## src/rtl/serial_link_pkg.sv

```systemverilog
// Shared definitions for the serial write_in/data_in bit link.
// The transmitter (serializador) and the receiver (deserializador) both
// import this package, so their word-width constant always matches.
//   ser_state_t        transmitter FSM states
//   SER_DEFAULT_WIDTH  default word width of the link
package serial_link_pkg;

  typedef enum logic [1:0] {
    IDLE,
    WAIT_RX,
    STROBE,
    GAP
  } ser_state_t;

  localparam int SER_DEFAULT_WIDTH = 8;

endpackage

```

## src/rtl/serializador_shreg.sv

```systemverilog
// Loadable MSB-first shift register with a remaining-bit counter.
// Ports:
//   clk_100KHz  system clock, rising edge
//   reset       asynchronous active-low reset; clears the register and counter
//   load        latch din and set the counter to DATA_WIDTH (has priority)
//   shift       drop the current MSB and decrement the counter
//   din         parallel word to load
//   msb         bit currently presented for transmission
//   empty       high when every loaded bit has been shifted out
module serializador_shreg
  import serial_link_pkg::*;
#(
  parameter int DATA_WIDTH = SER_DEFAULT_WIDTH
) (
  input  logic                  clk_100KHz,
  input  logic                  reset,
  input  logic                  load,
  input  logic                  shift,
  input  logic [DATA_WIDTH-1:0] din,
  output logic                  msb,
  output logic                  empty
);

  localparam int CW = $clog2(DATA_WIDTH + 1);

  logic [DATA_WIDTH-1:0] shreg;
  logic [CW-1:0]         bit_cnt;

  always_ff @(posedge clk_100KHz or negedge reset) begin
    if (!reset) begin
      shreg   <= '0;
      bit_cnt <= '0;
    end else if (load) begin
      shreg   <= din;
      bit_cnt <= CW'(DATA_WIDTH);
    end else if (shift && (bit_cnt != '0)) begin
      // The counter saturates at zero, so a stray shift never wraps it.
      shreg   <= {shreg[DATA_WIDTH-2:0], 1'b0};
      bit_cnt <= bit_cnt - CW'(1);
    end
  end

  assign msb   = shreg[DATA_WIDTH-1];
  assign empty = (bit_cnt == '0);

endmodule

```

## src/rtl/serializador.sv

```systemverilog
// Parallel-to-serial transmitter: the sending end of the write_in/data_in
// bit link consumed by the deserializador. A word is taken through a
// valid/ready handshake and shifted out MSB-first, one bit per write strobe,
// with GAP_CYCLES low cycles after each strobe. The start of a word is held
// off while the receiver reports busy on status_in.
// Optional feature: define SERIALIZADOR_BUF_EN to add a one-word holding
// buffer so the next word can be accepted while the current one is shifting.
// Ports:
//   clk_100KHz  system clock, rising edge
//   reset       asynchronous assert, active-low; synchronous release
//   data_in     parallel word to transmit
//   valid_in    data_in is valid; transfer when valid_in && ready_out
//   status_in   receiver busy; 1 = do not start a word
//   ready_out   a word can be accepted this cycle
//   data_out    serial bit to the receiver's data_in
//   write_out   one-cycle strobe marking data_out valid
//   busy_out    a word is being shifted or is waiting for status_in
module serializador
  import serial_link_pkg::*;
#(
  parameter int DATA_WIDTH = SER_DEFAULT_WIDTH,
  parameter int GAP_CYCLES = 1
) (
  input  logic                  clk_100KHz,
  input  logic                  reset,
  input  logic [DATA_WIDTH-1:0] data_in,
  input  logic                  valid_in,
  input  logic                  status_in,
  output logic                  ready_out,
  output logic                  data_out,
  output logic                  write_out,
  output logic                  busy_out
);

  localparam int            GW       = (GAP_CYCLES > 1) ? $clog2(GAP_CYCLES) : 1;
  localparam logic [GW-1:0] GAP_LAST = GW'(GAP_CYCLES - 1);

  ser_state_t            state;
  ser_state_t            next_state;
  logic [GW-1:0]         gap_cnt;
  logic                  gap_last;
  logic                  word_end;
  logic                  accept;
  logic                  load;
  logic                  shift;
  logic                  msb;
  logic                  empty;
  logic [DATA_WIDTH-1:0] load_word;

  assign gap_last = (gap_cnt == GAP_LAST);
  // Last gap cycle of the last bit: the only point where a new word may follow.
  assign word_end = (state == GAP) && gap_last && empty;
  assign accept   = valid_in && ready_out;
  assign shift    = (state == STROBE);
  assign busy_out = (state != IDLE);

`ifdef SERIALIZADOR_BUF_EN
  logic                  buf_full;
  logic [DATA_WIDTH-1:0] buf_word;
  logic                  drain;
  logic                  direct;

  assign ready_out = !buf_full;
  assign drain     = word_end && buf_full;
  // An accepted word bypasses the buffer when the shift register can take it now.
  assign direct    = accept && ((state == IDLE) || (word_end && !buf_full));
  assign load      = direct || drain;
  // The buffered word is older than anything on data_in, so it goes first.
  assign load_word = drain ? buf_word : data_in;

  always_ff @(posedge clk_100KHz or negedge reset) begin
    if (!reset) begin
      buf_full <= 1'b0;
    end else if (accept && !direct) begin
      buf_full <= 1'b1;
    end else if (drain) begin
      buf_full <= 1'b0;
    end
  end

  always_ff @(posedge clk_100KHz) begin
    if (accept && !direct) begin
      buf_word <= data_in;
    end
  end
`else
  assign ready_out = (state == IDLE) || word_end;
  assign load      = accept;
  assign load_word = data_in;
`endif

  always_comb begin
    next_state = state;
    case (state)
      IDLE: begin
        if (load) next_state = status_in ? WAIT_RX : STROBE;
      end
      WAIT_RX: begin
        if (!status_in) next_state = STROBE;
      end
      STROBE: begin
        next_state = GAP;
      end
      GAP: begin
        if (gap_last) begin
          if (!empty)    next_state = STROBE;
          else if (load) next_state = status_in ? WAIT_RX : STROBE;
          else           next_state = IDLE;
        end
      end
      default: next_state = IDLE;
    endcase
  end

  always_ff @(posedge clk_100KHz or negedge reset) begin
    if (!reset) begin
      state     <= IDLE;
      write_out <= 1'b0;
      data_out  <= 1'b0;
      gap_cnt   <= '0;
    end else begin
      state     <= next_state;
      write_out <= (next_state == STROBE);
      // On a word start the register is loading this very edge, so the
      // first bit comes straight from the incoming word.
      if (next_state == STROBE) begin
        data_out <= load ? load_word[DATA_WIDTH-1] : msb;
      end
      gap_cnt   <= ((state == GAP) && !gap_last) ? gap_cnt + GW'(1) : '0;
    end
  end

  serializador_shreg #(
    .DATA_WIDTH (DATA_WIDTH)
  ) u_shreg (
    .clk_100KHz (clk_100KHz),
    .reset      (reset),
    .load       (load),
    .shift      (shift),
    .din        (load_word),
    .msb        (msb),
    .empty      (empty)
  );

endmodule

```

## config.mk

```make
export PLATFORM = ihp-sg13g2
export DESIGN_NAME = serializador
export DESIGN_NICKNAME = d
export VERILOG_FILES = /design/src/rtl/serial_link_pkg.sv /design/src/rtl/serializador_shreg.sv /design/src/rtl/serializador.sv
export SDC_FILE = /design/constraint.sdc
export NUM_CORES = 1
export LEC_CHECK = 0
export BUFFER_PORTS_ARGS = -buffer_cell sg13g2_buf_2
export CAP_MARGIN = 20
export CELL_PAD_IN_SITES_DETAIL_PLACEMENT = 1
export CELL_PAD_IN_SITES_GLOBAL_PLACEMENT = 2
export CORE_MARGIN = 18
export CORE_UTILIZATION = 33
export DETAILED_ROUTE_END_ITERATION = 10
export PLACE_DENSITY = 0.78
export SETUP_SLACK_MARGIN = 0.05
export SLEW_MARGIN = 0
export SYNTH_ARGS = -nofsm -noshare
export SYNTH_HDL_FRONTEND = slang
export SYNTH_SLANG_ARGS = --single-unit
```

## constraint.sdc

```tcl
create_clock -name clk_100KHz -period 1.1 [get_ports clk_100KHz]
set_input_delay 0.165 -clock clk_100KHz [delete_from_list [all_inputs] [get_ports clk_100KHz]]
set_output_delay 0.165 -clock clk_100KHz [all_outputs]
set_load 0.02 [all_outputs]
```

==> impl_metrics.py, run 1 <==
metrics = {
    "yosys": {
        "synthTopCellsByCount": "dfrbpq_1 (16), o21ai_1 (13), and2_1 (9)",
        "syn_area_mm2": 0.00163,
        "synth-main-ff-cell": "dfrbpq_1",
        "netlist.area_leader.share": 0.481,
        "mappedNetlistNets": 109,
        "yosysMostFrequentCell": "dfrbpq_1",
        "ys_ff_latch": 16,
        "yosys_synthesis_warning_count": 1,
        "syn-instance-count": 97,
        "ys_types": 24,
        "ys_top_cells_by_area": "dfrbpq_1 (48%), o21ai_1 (7.2%), mux2_1 (5.6%)",
        "synth_top_area_cell": "dfrbpq_1",
        "synth-seq-area-share": 0.481,
        "synthesis.area_per_instance_um2": 16.8,
    },
    "global_routing": {
        "globalRouteOverflowTotal": 0,
        "grt_pass1_vias": 839,
        "grt_start_max_net_pins": 9,
        "track_usage": 0.0438,
        "grt_antenna_before_repair": 0,
        "grt_first_pass_wirelength_mm": 5.23,
    },
    "detailed_routing": {
        "dr.first_iter.drc_count": 27,
        "avgRoutedWirePerCell_um": 24.8,
        "ant_nets": 0,
        "dr_total_vias": 788,
        "dr.pass1.iters": 4,
        "vias_per_cell": 6.06,
        "drc": 0,
        "wl_mm": 3.22,
    },
    "worst_setup_path": {
        "cpPeakStageDelay_ns": 0.22,
        "crit_path_end_kind": "register",
        "crit_required_ns": 1.17,
        "crit_path_start_kind": "register",
        "reg2reg_from": "u_shreg.bit_cnt[0]",
        "worst_ep_arrival_time_ns": 1.12,
        "timing.critical_path.slowest_stage_cell": "or4_1",
        "critical_path.startpoint": "u_shreg.bit_cnt[0]",
        "crit_chain": "or4_1, o21ai_1, buf_2, buf_2, nand2_2, mux2_1",
        "critPathMaxFanout": 3,
        "worstPathBufferInverterCount": 2,
        "crit_top_cell": "buf_2",
        "critical_path.top_delay_family": "simple AND/OR/NAND/NOR gates",
        "criticalPathCategory": "register to register",
    },
    "power": {
        "switching_power_w": 0.000616,
        "cellInternalPower_w": 0.00161,
        "p_seq_frac": 0.518,
        "power-per-cell-area_mw_per_mm2": 1160,
        "leakagePower_nw": 172,
        "share_clk_of_total_power": 0.155,
        "netSwitchingFraction": 0.277,
        "p_comb_frac": 0.327,
        "vdd.ir_drop.worst_mv": 5.11,
    },
    "clock_tree": {
        "cts_sinks": 16,
        "hold_buffers": 0,
        "insertion_delay_ns": 0.18,
        "ctsLongestPathBuffers": 2,
        "cts_max_level": 2,
        "clk_transition_reported_paths_ns": 0.04,
        "cts_tree": "done",
        "ctsRootBufferMaster": "buf_4",
        "cts_made_buffers": 5,
    },
    "floorplanning": {
        "row_count": 18,
        "start_util": 0.344,
        "fp.dieH_um": 106,
        "die_area_mm2": 0.0113,
        "n_taps": 0,
        "die_width_um": 106,
        "placeableCoreArea_mm2": 0.00474,
        "io-pin-count": 16,
    },
    "layout": {
        "final_core_util": 0.403,
        "number_of_antenna_repair_diodes": 0,
        "area_delta_synth_final_pct": 17.3,
        "layout-drive-gt1-share": 0.262,
        "layout.cell_area.non_filler_mm2": 0.00191,
        "nets": 141,
    },
    "timing": {
        "min_period_ns": 1.05,
        "clock-skew-final_ns": 0.00279,
        "timing.final.max_slew_violations": 0,
        "rsz_0062_raised_after_global_routing": "true",
        "finalWorstSetupSlack_ns": 0.0536,
        "pins_over_their_fanout_limit": 0,
        "slew_headroom": 0.938,
        "finalHoldViolCount": 0,
        "clock.fmax_ghz": 0.956,
        "timing.final.setup_violations": 0,
        "timing_worst_slew_pin_value_ns": 0.155,
        "post-route-period-util": 0.951,
    },
    "placement": {
        "placedInstanceArea_mm2": 0.00174,
        "place_hpwl_mm": 2.43,
        "numPortBuffers": 15,
        "final_weighted_congestion_in_routability_driven_placement": 0.511,
        "place_worst_setup_slack_ns": 0.0272,
    },
    "min_path": {
        "hold_class": "input pin to register",
        "worstHoldStart": "status_in",
    },
    "flow_run": {
        "timing.max_cap.violations": 0,
    },
    "status": {
        "outcome": "completed",
    },
}
## cell families (layout without fill, tap and decap cells)
family                    count (synthesis)  count (layout)  share of synthesized area
DFF                                      16              16                      0.481
and+or+nand+nor                          33              33                      0.183
muxes                                     6               6                     0.0679
AOI/OAI and AO/OA                        25              25                      0.149
buffers and inverters                    15              48                      0.101
xor gates and xnor gates                  2               2                     0.0178
## per-layer routing
layer,part of all wire,vias to the layer above,GRT usage,routed length (um)
Metal1,-,409,-,-
Metal4,0.020,0,0,63
Metal3,0.43,14,0.0666,1380
Metal5,0,-,0,0
Metal2,0.55,365,0.115,1780
## cells in the final DEF (no fill, tap or decap), types with 2 or more instances in the layout
cell      synthesis  final
buf_2             0     19
buf_1             1     15
o21ai_1          13     13
dfrbpq_1         16     13
and2_1            9      9
inv_1             8      8
a22oi_1           7      7
mux2_1            5      5
buf_4             3      5
a21oi_1           4      4
nor2_1            5      4
nand2_1           3      3
nor2b_1           4      3
nand2b_1          3      3
nand3_1           3      3
dfrbpq_2          0      3
nand4_1           2      2
## state kept, by name (all words and copies together) (netlist names)
name and cells:
state 2, u_shreg.bit_cnt 4, data_out 1, write_out 1, u_shreg.shreg 8
## power by group through the flow
stage / logic, W / registers, W / clock network, W
after floorplan: 0.000546 / 0.00114 / 0
after global placement: 0.000646 / 0.00115 / 0
after detailed placement: 0.000663 / 0.00115 / 0
after CTS: 0.000709 / 0.00114 / 0.000357
after global routing: 0.000801 / 0.00117 / 0.000386
final: 0.000727 / 0.00115 / 0.000343
## worst reg2reg max path, stage by stage, from the launching register on
cell and delay [ns]:
dfrbpq_2 0.19, or4_1 0.22, o21ai_1 0.09, buf_2 0.11, buf_2 0.09, nand2_2 0.08, mux2_1 0.15
## area by class of cell
| class | instances | area (um2) |
|---|---|---|
| inverters | 8 | 43.5 |
| flip-flops and latches | 16 | 789 |
| multi-input cells | 66 | 700 |
| clock buffers | 8 | 94.3 |
| repair buffers | 32 | 283 |
| fillers | 350 | 2830 |
## stage by stage
| stage | TNS [ns] | hold slack, ns | instances | total power, W |
|---|---|---|---|---|
| 2_1_floorplan | 0 | 0.246 | 97 | 0.00169 |
| 3_3_place_gp | 0 | 0.293 | 118 | 0.00180 |
| 3_5_place_dp | 0 | 0.298 | 118 | 0.00181 |
| 4_1_cts | 0 | 0.163 | 130 | 0.00221 |
| 5_1_grt | -0.0202 | 0.160 | 130 | 0.00235 |
| 6_report | 0 | 0.170 | 130 | 0.00222 |
## worst paths after layout
path,endpoint,slack [ns],cells after the start
setup / recovery,u_shreg.shreg[0],0.05,6
hold / removal,state[1],0.17,2
setup reg to reg,u_shreg.shreg[0],0.05,6
hold reg to reg,u_shreg.shreg[3],0.31,2
max in group asynchronous,write_out,0.67,2
min in group asynchronous,u_shreg.shreg[3],0.22,1
## repair_timing
| action | 4_1_cts | 5_1_grt |
|---|---|---|
| pin swaps | 2 | 0 |
| setup buffers | 4 | 0 |
| endpoints found under the setup margin | 9 | 13 |
| resized for setup | 6 | 4 |
No activity file was read; power rests on OpenSTA's default activity.
==> run 2: changes to the inputs <==
--- a/config.mk
+++ b/config.mk
@@ -10,9 +10,9 @@
 export CELL_PAD_IN_SITES_DETAIL_PLACEMENT = 1
 export CELL_PAD_IN_SITES_GLOBAL_PLACEMENT = 2
 export CORE_MARGIN = 18
-export CORE_UTILIZATION = 33
+export CORE_UTILIZATION = 36
 export DETAILED_ROUTE_END_ITERATION = 10
-export PLACE_DENSITY = 0.78
+export PLACE_DENSITY = 0.8
 export SETUP_SLACK_MARGIN = 0.05
 export SLEW_MARGIN = 0
 export SYNTH_ARGS = -nofsm -noshare
==> constraint.sdc (replaced) <==
create_clock -name clk_100KHz -period 1.2 [get_ports clk_100KHz]
set_input_delay 0.18 -clock clk_100KHz [delete_from_list [all_inputs] [get_ports clk_100KHz]]
set_output_delay 0.18 -clock clk_100KHz [all_outputs]
set_load 0.02 [all_outputs]
==> run 2 against run 1 <==
Net effect:
- clock skew grew 0.0042 ns
- critical path depth shrank 2
- cell count shrank 3.8%
- die area shrank 5.5%
- non-clock buffer count shrank 2
- total power shrank 15%
- global-route usage shrank 0.070 points
- via count shrank 9.6%
- critical path type is now register to output port
- critical endpoint is now ready_out
==> impl_metrics.py, run 2 (synthesis gave the netlist of run 1 again) <==
metrics = {
    "power": {
        "share_clk_of_total_power": 0.106,
        "power-per-cell-area_mw_per_mm2": 1030,
        "netSwitchingFraction": 0.279,
        "switching_power_w": 0.000526,
        "p_comb_frac": 0.334,
        "leakagePower_nw": 150,
        "vdd.ir_drop.worst_mv": 11.6,
        "p_seq_frac": 0.560,
        "cellInternalPower_w": 0.00136,
    },
    "layout": {
        "nets": 139,
        "number_of_flip_flops_under_the_largest_register_name": 8,
        "final_core_util": 0.427,
        "number_of_antenna_repair_diodes": 0,
        "layout-drive-gt1-share": 0.240,
        "mostFrequentLayoutCell": "buf_2",
        "largest-register": "u_shreg.shreg",
        "leading_registers_by_flop_count": "u_shreg.shreg (8), u_shreg.bit_cnt (4), state (2)",
        "final_cell_count_no_fill": 125,
        "area_delta_synth_final_pct": 12.4,
        "layout.filler_cells": 317,
        "layout_common_cells": "buf_2 (21), dfrbpq_1 (14), o21ai_1 (13), buf_1 (13)",
        "layout.cell_area.non_filler_mm2": 0.00183,
    },
    "clock_tree": {
        "cts_sinks": 16,
        "cts_max_level": 2,
        "ctsLongestPathBuffers": 2,
        "ctsRootBufferMaster": "buf_2",
        "cts_made_buffers": 5,
        "cts_tree": "done",
        "insertion_delay_ns": 0.19,
        "clk_transition_reported_paths_ns": 0.05,
    },
    "timing": {
        "timing.final.max_slew_violations": 0,
        "slew_headroom": 0.906,
        "rsz_0062_raised_after_global_routing": "true",
        "finalHoldViolCount": 0,
        "post-route-period-util": 0.912,
        "clock-skew-final_ns": 0.00703,
        "min_period_ns": 1.09,
        "hold_slack_ns": 0.164,
        "clock.fmax_ghz": 0.914,
        "timing_worst_slew_pin_value_ns": 0.235,
        "timing.final.setup_violations": 0,
        "pins_over_their_fanout_limit": 0,
        "timing.setup.tns_ns": 0,
    },
    "worst_setup_path": {
        "crit_required_ns": 1.02,
        "worstPathBufferInverterCount": 2,
        "crit_chain": "or4_1, o21ai_1, buf_2, buf_8",
        "critical_path.startpoint": "u_shreg.bit_cnt[3]",
        "critical_path.top_delay_family": "simple AND/OR/NAND/NOR gates",
        "crit_path_end_kind": "output port",
        "timing.critical_path.slowest_stage_cell": "or4_1",
        "critPathMaxFanout": 5,
        "worst_ep_arrival_time_ns": 0.91,
        "crit_path_start_kind": "register",
        "criticalPathCategory": "register to output port",
        "cpPeakStageDelay_ns": 0.22,
        "reg2reg_from": "u_shreg.bit_cnt[3]",
    },
    "floorplanning": {
        "die_width_um": 103,
        "start_util": 0.380,
        "n_taps": 0,
        "fp.dieH_um": 103,
        "row_count": 17,
        "io-pin-count": 16,
        "placeableCoreArea_mm2": 0.00429,
        "die_area_mm2": 0.0107,
    },
    "detailed_routing": {
        "drc": 0,
        "wl_mm": 2.98,
        "dr_total_vias": 712,
        "ant_nets": 0,
        "vias_per_cell": 5.70,
        "avgRoutedWirePerCell_um": 23.8,
        "dr.first_iter.drc_count": 38,
        "dr.pass1.iters": 4,
    },
    "placement": {
        "final_weighted_congestion_in_routability_driven_placement": 0.463,
        "numPlacedInstances": 117,
        "place_hpwl_mm": 2.34,
        "placedInstanceArea_mm2": 0.00173,
        "numPortBuffers": 15,
    },
    "global_routing": {
        "grt_pass1_vias": 790,
        "grt_start_max_net_pins": 9,
        "grt_first_pass_wirelength_mm": 4.95,
        "grt_antenna_before_repair": 0,
        "track_usage": 0.0431,
        "globalRouteOverflowTotal": 0,
    },
    "min_path": {
        "worstHoldStart": "status_in",
        "hold_class": "input pin to register",
    },
    "flow_run": {
        "timing.max_cap.violations": 0,
    },
    "status": {
        "outcome": "completed",
    },
}
==> run 2: repair_timing <==
action	in CTS	in global routing
pin swaps	0	0
resized for setup	2	7
hold buffers	0	0
setup buffers	0	3
setup endpoints to repair	1	7
==> run 2: final cells by class <==
type / instances / area, um2 / share of cell area
multi-input cells: 66 / 691 / 0.378
flip-flops and latches: 16 / 787 / 0.430
repair buffers: 30 / 263 / 0.144
inverters: 8 / 43.5 / 0.0238
clock buffers: 5 / 45.4 / 0.0248
==> run 2: path summary, 6_finish.rpt <==
check | to | slack, ns | cells past startpoint
setup reg to reg | u_shreg.shreg[3] | 0.11 | 7
hold reg to reg | u_shreg.shreg[4] | 0.31 | 2
max in group asynchronous | write_out | 0.72 | 2
hold / removal | state[1] | 0.16 | 2
min in group asynchronous | u_shreg.shreg[1] | 0.19 | 1
setup / recovery | ready_out | 0.11 | 4
==> run 2: routing by layer <==
metal / vias up / wire (um) / GRT usage
Metal3: 8 / 1300 / 0.0666
Metal2: 303 / 1650 / 0.112
Metal4: 0 / 33 / 0
Metal1: 401 / - / -
Metal5: - / 0 / 0
==> run 2: metrics by stage <==
| step | worst slack [ns] | power [W] |
|---|---|---|
| final | 0.105 | 0.00188 |
| after global placement | 0.116 | 0.00164 |
| after floorplan | 0.138 | 0.00155 |
| after global routing | 0.0408 | 0.00201 |
| after detailed placement | 0.0882 | 0.00165 |
| after CTS | 0.0507 | 0.00186 |
==> run 2: power groups by stage <==
stage                     Combinational (W)  Sequential [W]  Clock (W)
after floorplan                    0.000500         0.00105          0
after global placement             0.000590         0.00105          0
after detailed placement           0.000597         0.00106          0
after CTS                          0.000602         0.00105   0.000206
after global routing               0.000711         0.00107   0.000231
final                              0.000629         0.00106   0.000201
==> run 3: changes to the inputs <==
--- a/config.mk
+++ b/config.mk
@@ -11,8 +11,10 @@
 export CELL_PAD_IN_SITES_GLOBAL_PLACEMENT = 2
 export CORE_MARGIN = 18
 export CORE_UTILIZATION = 36
+export CTS_CLUSTER_DIAMETER = 100
 export DETAILED_ROUTE_END_ITERATION = 10
 export PLACE_DENSITY = 0.8
+export RECOVER_POWER = 50
 export SETUP_SLACK_MARGIN = 0.05
 export SLEW_MARGIN = 0
 export SYNTH_ARGS = -nofsm -noshare
==> run 3 against run 2 <==
Net effect:
- first-iteration DRC count up 29%
- global-route usage stayed put
- cell count is the same
- sequential power barely moved
- non-clock buffer count stayed put
- largest cell class unchanged
==> impl_metrics.py, run 3 (synthesis gave the netlist of run 1 again) <==
metrics = {
    "detailed_routing": {
        "ant_nets": 0,
        "dr_total_vias": 713,
        "dr.first_iter.drc_count": 49,
        "avgRoutedWirePerCell_um": 23.8,
        "dr.pass1.iters": 4,
        "vias_per_cell": 5.70,
        "drc": 0,
        "wl_mm": 2.98,
    },
    "timing": {
        "finalHoldViolCount": 0,
        "post-route-period-util": 0.912,
        "clock.fmax_ghz": 0.914,
        "pins_over_their_fanout_limit": 0,
        "timing_worst_slew_pin_value_ns": 0.235,
        "min_period_ns": 1.09,
        "timing.setup.tns_ns": 0,
        "rsz_0062_raised_after_global_routing": "true",
        "timing.final.max_slew_violations": 0,
        "clock-skew-final_ns": 0.00705,
        "slew_headroom": 0.906,
        "timing.final.setup_violations": 0,
    },
    "worst_setup_path": {
        "worstSetupEndpoint": "ready_out",
        "criticalPathCategory": "register to output port",
        "critical_path.startpoint": "u_shreg.bit_cnt[3]",
        "rrSetupSlack_ns": 0.11,
        "crit_path_end_kind": "output port",
        "worstReg2RegEnd": "u_shreg.shreg[3]",
        "crit_required_ns": 1.02,
        "timing.critical_path.slowest_stage_cell": "or4_1",
        "crit_chain": "or4_1, o21ai_1, buf_2, buf_8",
        "worst_ep_arrival_time_ns": 0.91,
        "critPathMaxFanout": 5,
        "cpPeakStageDelay_ns": 0.22,
        "crit_path_start_kind": "register",
        "worstPathBufferInverterCount": 2,
        "reg2reg_from": "u_shreg.bit_cnt[3]",
        "crit_cells": 4,
        "timing.reg2reg.worst_path_depth": 7,
        "critical_path.top_delay_family": "simple AND/OR/NAND/NOR gates",
    },
    "layout": {
        "layout.filler_cells": 316,
        "mostFrequentLayoutCell": "buf_2",
        "layout-drive-gt1-share": 0.216,
        "area_delta_synth_final_pct": 12.0,
        "multi_input_comb_area_um2": 691,
        "leading_registers_by_flop_count": "u_shreg.shreg (8), u_shreg.bit_cnt (4), state (2)",
        "largest-register": "u_shreg.shreg",
        "layout_common_cells": "buf_2 (18), buf_1 (16), dfrbpq_1 (14)",
        "number_of_flip_flops_under_the_largest_register_name": 8,
        "number_of_antenna_repair_diodes": 0,
        "ff_latch_area_um2": 787,
        "nets": 139,
    },
    "floorplanning": {
        "n_taps": 0,
        "die_width_um": 103,
        "fp.dieH_um": 103,
        "io-pin-count": 16,
        "start_util": 0.380,
        "placeableCoreArea_mm2": 0.00429,
        "row_count": 17,
        "die_area_mm2": 0.0107,
    },
    "status": {
        "outcome": "completed",
    },
    "power": {
        "share_clk_of_total_power": 0.107,
        "vdd.ir_drop.worst_mv": 11.5,
        "leakagePower_nw": 150,
        "p_seq_frac": 0.562,
        "switching_power_w": 0.000525,
        "netSwitchingFraction": 0.280,
        "post-layout-total-power_w": 0.00188,
        "p_comb_frac": 0.332,
        "cellInternalPower_w": 0.00135,
        "power-per-cell-area_mw_per_mm2": 1030,
    },
    "placement": {
        "final_weighted_congestion_in_routability_driven_placement": 0.463,
        "place_hpwl_mm": 2.34,
        "numPortBuffers": 15,
    },
    "flow_run": {
        "timing.max_cap.violations": 0,
    },
    "clock_tree": {
        "cts_tree": "done",
        "cts_max_level": 2,
        "cts_made_buffers": 5,
        "ctsLongestPathBuffers": 2,
        "ctsRootBufferMaster": "buf_2",
        "cts_sinks": 16,
        "clk_transition_reported_paths_ns": 0.05,
        "hold_buffers": 0,
        "insertion_delay_ns": 0.19,
    },
    "global_routing": {
        "grt_antenna_before_repair": 0,
        "globalRouteOverflowTotal": 0,
        "grt_first_pass_wirelength_mm": 4.95,
        "grt_start_max_net_pins": 9,
        "grt_pass1_vias": 790,
        "track_usage": 0.0431,
    },
    "min_path": {
        "hold_class": "input pin to register",
    },
}
run 3: through the flow:
stage          hold slack, ns  setup WS [ns]  std cells  cell area (um2)  utilization
2_1_floorplan           0.261          0.138         97             1630            -
3_3_place_gp            0.293          0.116        117             1730        0.404
3_5_place_dp            0.294         0.0882        117             1730        0.404
4_1_cts                 0.166         0.0507        122             1780        0.416
5_1_grt                 0.160         0.0408        125             1830        0.426
6_report                0.164          0.105        125             1830        0.426
run 3: what timing repair did:
| action | CTS | global route |
|---|---|---|
| resized for setup | 2 | 7 |
| setup buffers | 0 | 3 |
| endpoints found under the setup margin | 1 | 7 |
run 3: worst min path at each step:
stage                       endpoint  cells after the start              from
finish                      state[1]                      2         status_in
global route        u_shreg.shreg[0]                      2        data_in[0]
CTS                         state[1]                      2         status_in
detailed placement  u_shreg.shreg[4]                      2  u_shreg.shreg[4]
global placement    u_shreg.shreg[3]                      2  u_shreg.shreg[3]
floorplan                   state[1]                      1         status_in
run 3: area by class of cell:
class / instances / area share
inverter: 8 / 0.0239
timing repair buffer: 30 / 0.141
clock buffer: 5 / 0.0249
multi-input combinational: 66 / 0.379
sequential: 16 / 0.431
run 3: worst register-to-register path: cells and delay by family, from the launching register on:
family / cells / stage delay [ns]
and+or+nand+nor: 1 / 0.22
DFF: 1 / 0.20
AOI/OAI and AO/OA: 3 / 0.21
buffers and inverters: 3 / 0.32
run 3: power by group through the flow:
stage          combinational, W  clock [W]  sequential [W]
2_1_floorplan          0.000500          0         0.00105
3_3_place_gp           0.000590          0         0.00105
3_5_place_dp           0.000597          0         0.00106
4_1_cts                0.000602   0.000206         0.00105
5_1_grt                0.000703   0.000231         0.00107
6_report               0.000623   0.000201         0.00105
run 3: metal layers:
| metal | wire length, um | global-route usage |
|---|---|---|
| Metal2 | 1640 | 0.112 |
| Metal3 | 1300 | 0.0666 |
| Metal4 | 33 | 0 |
| Metal5 | 0 | 0 |
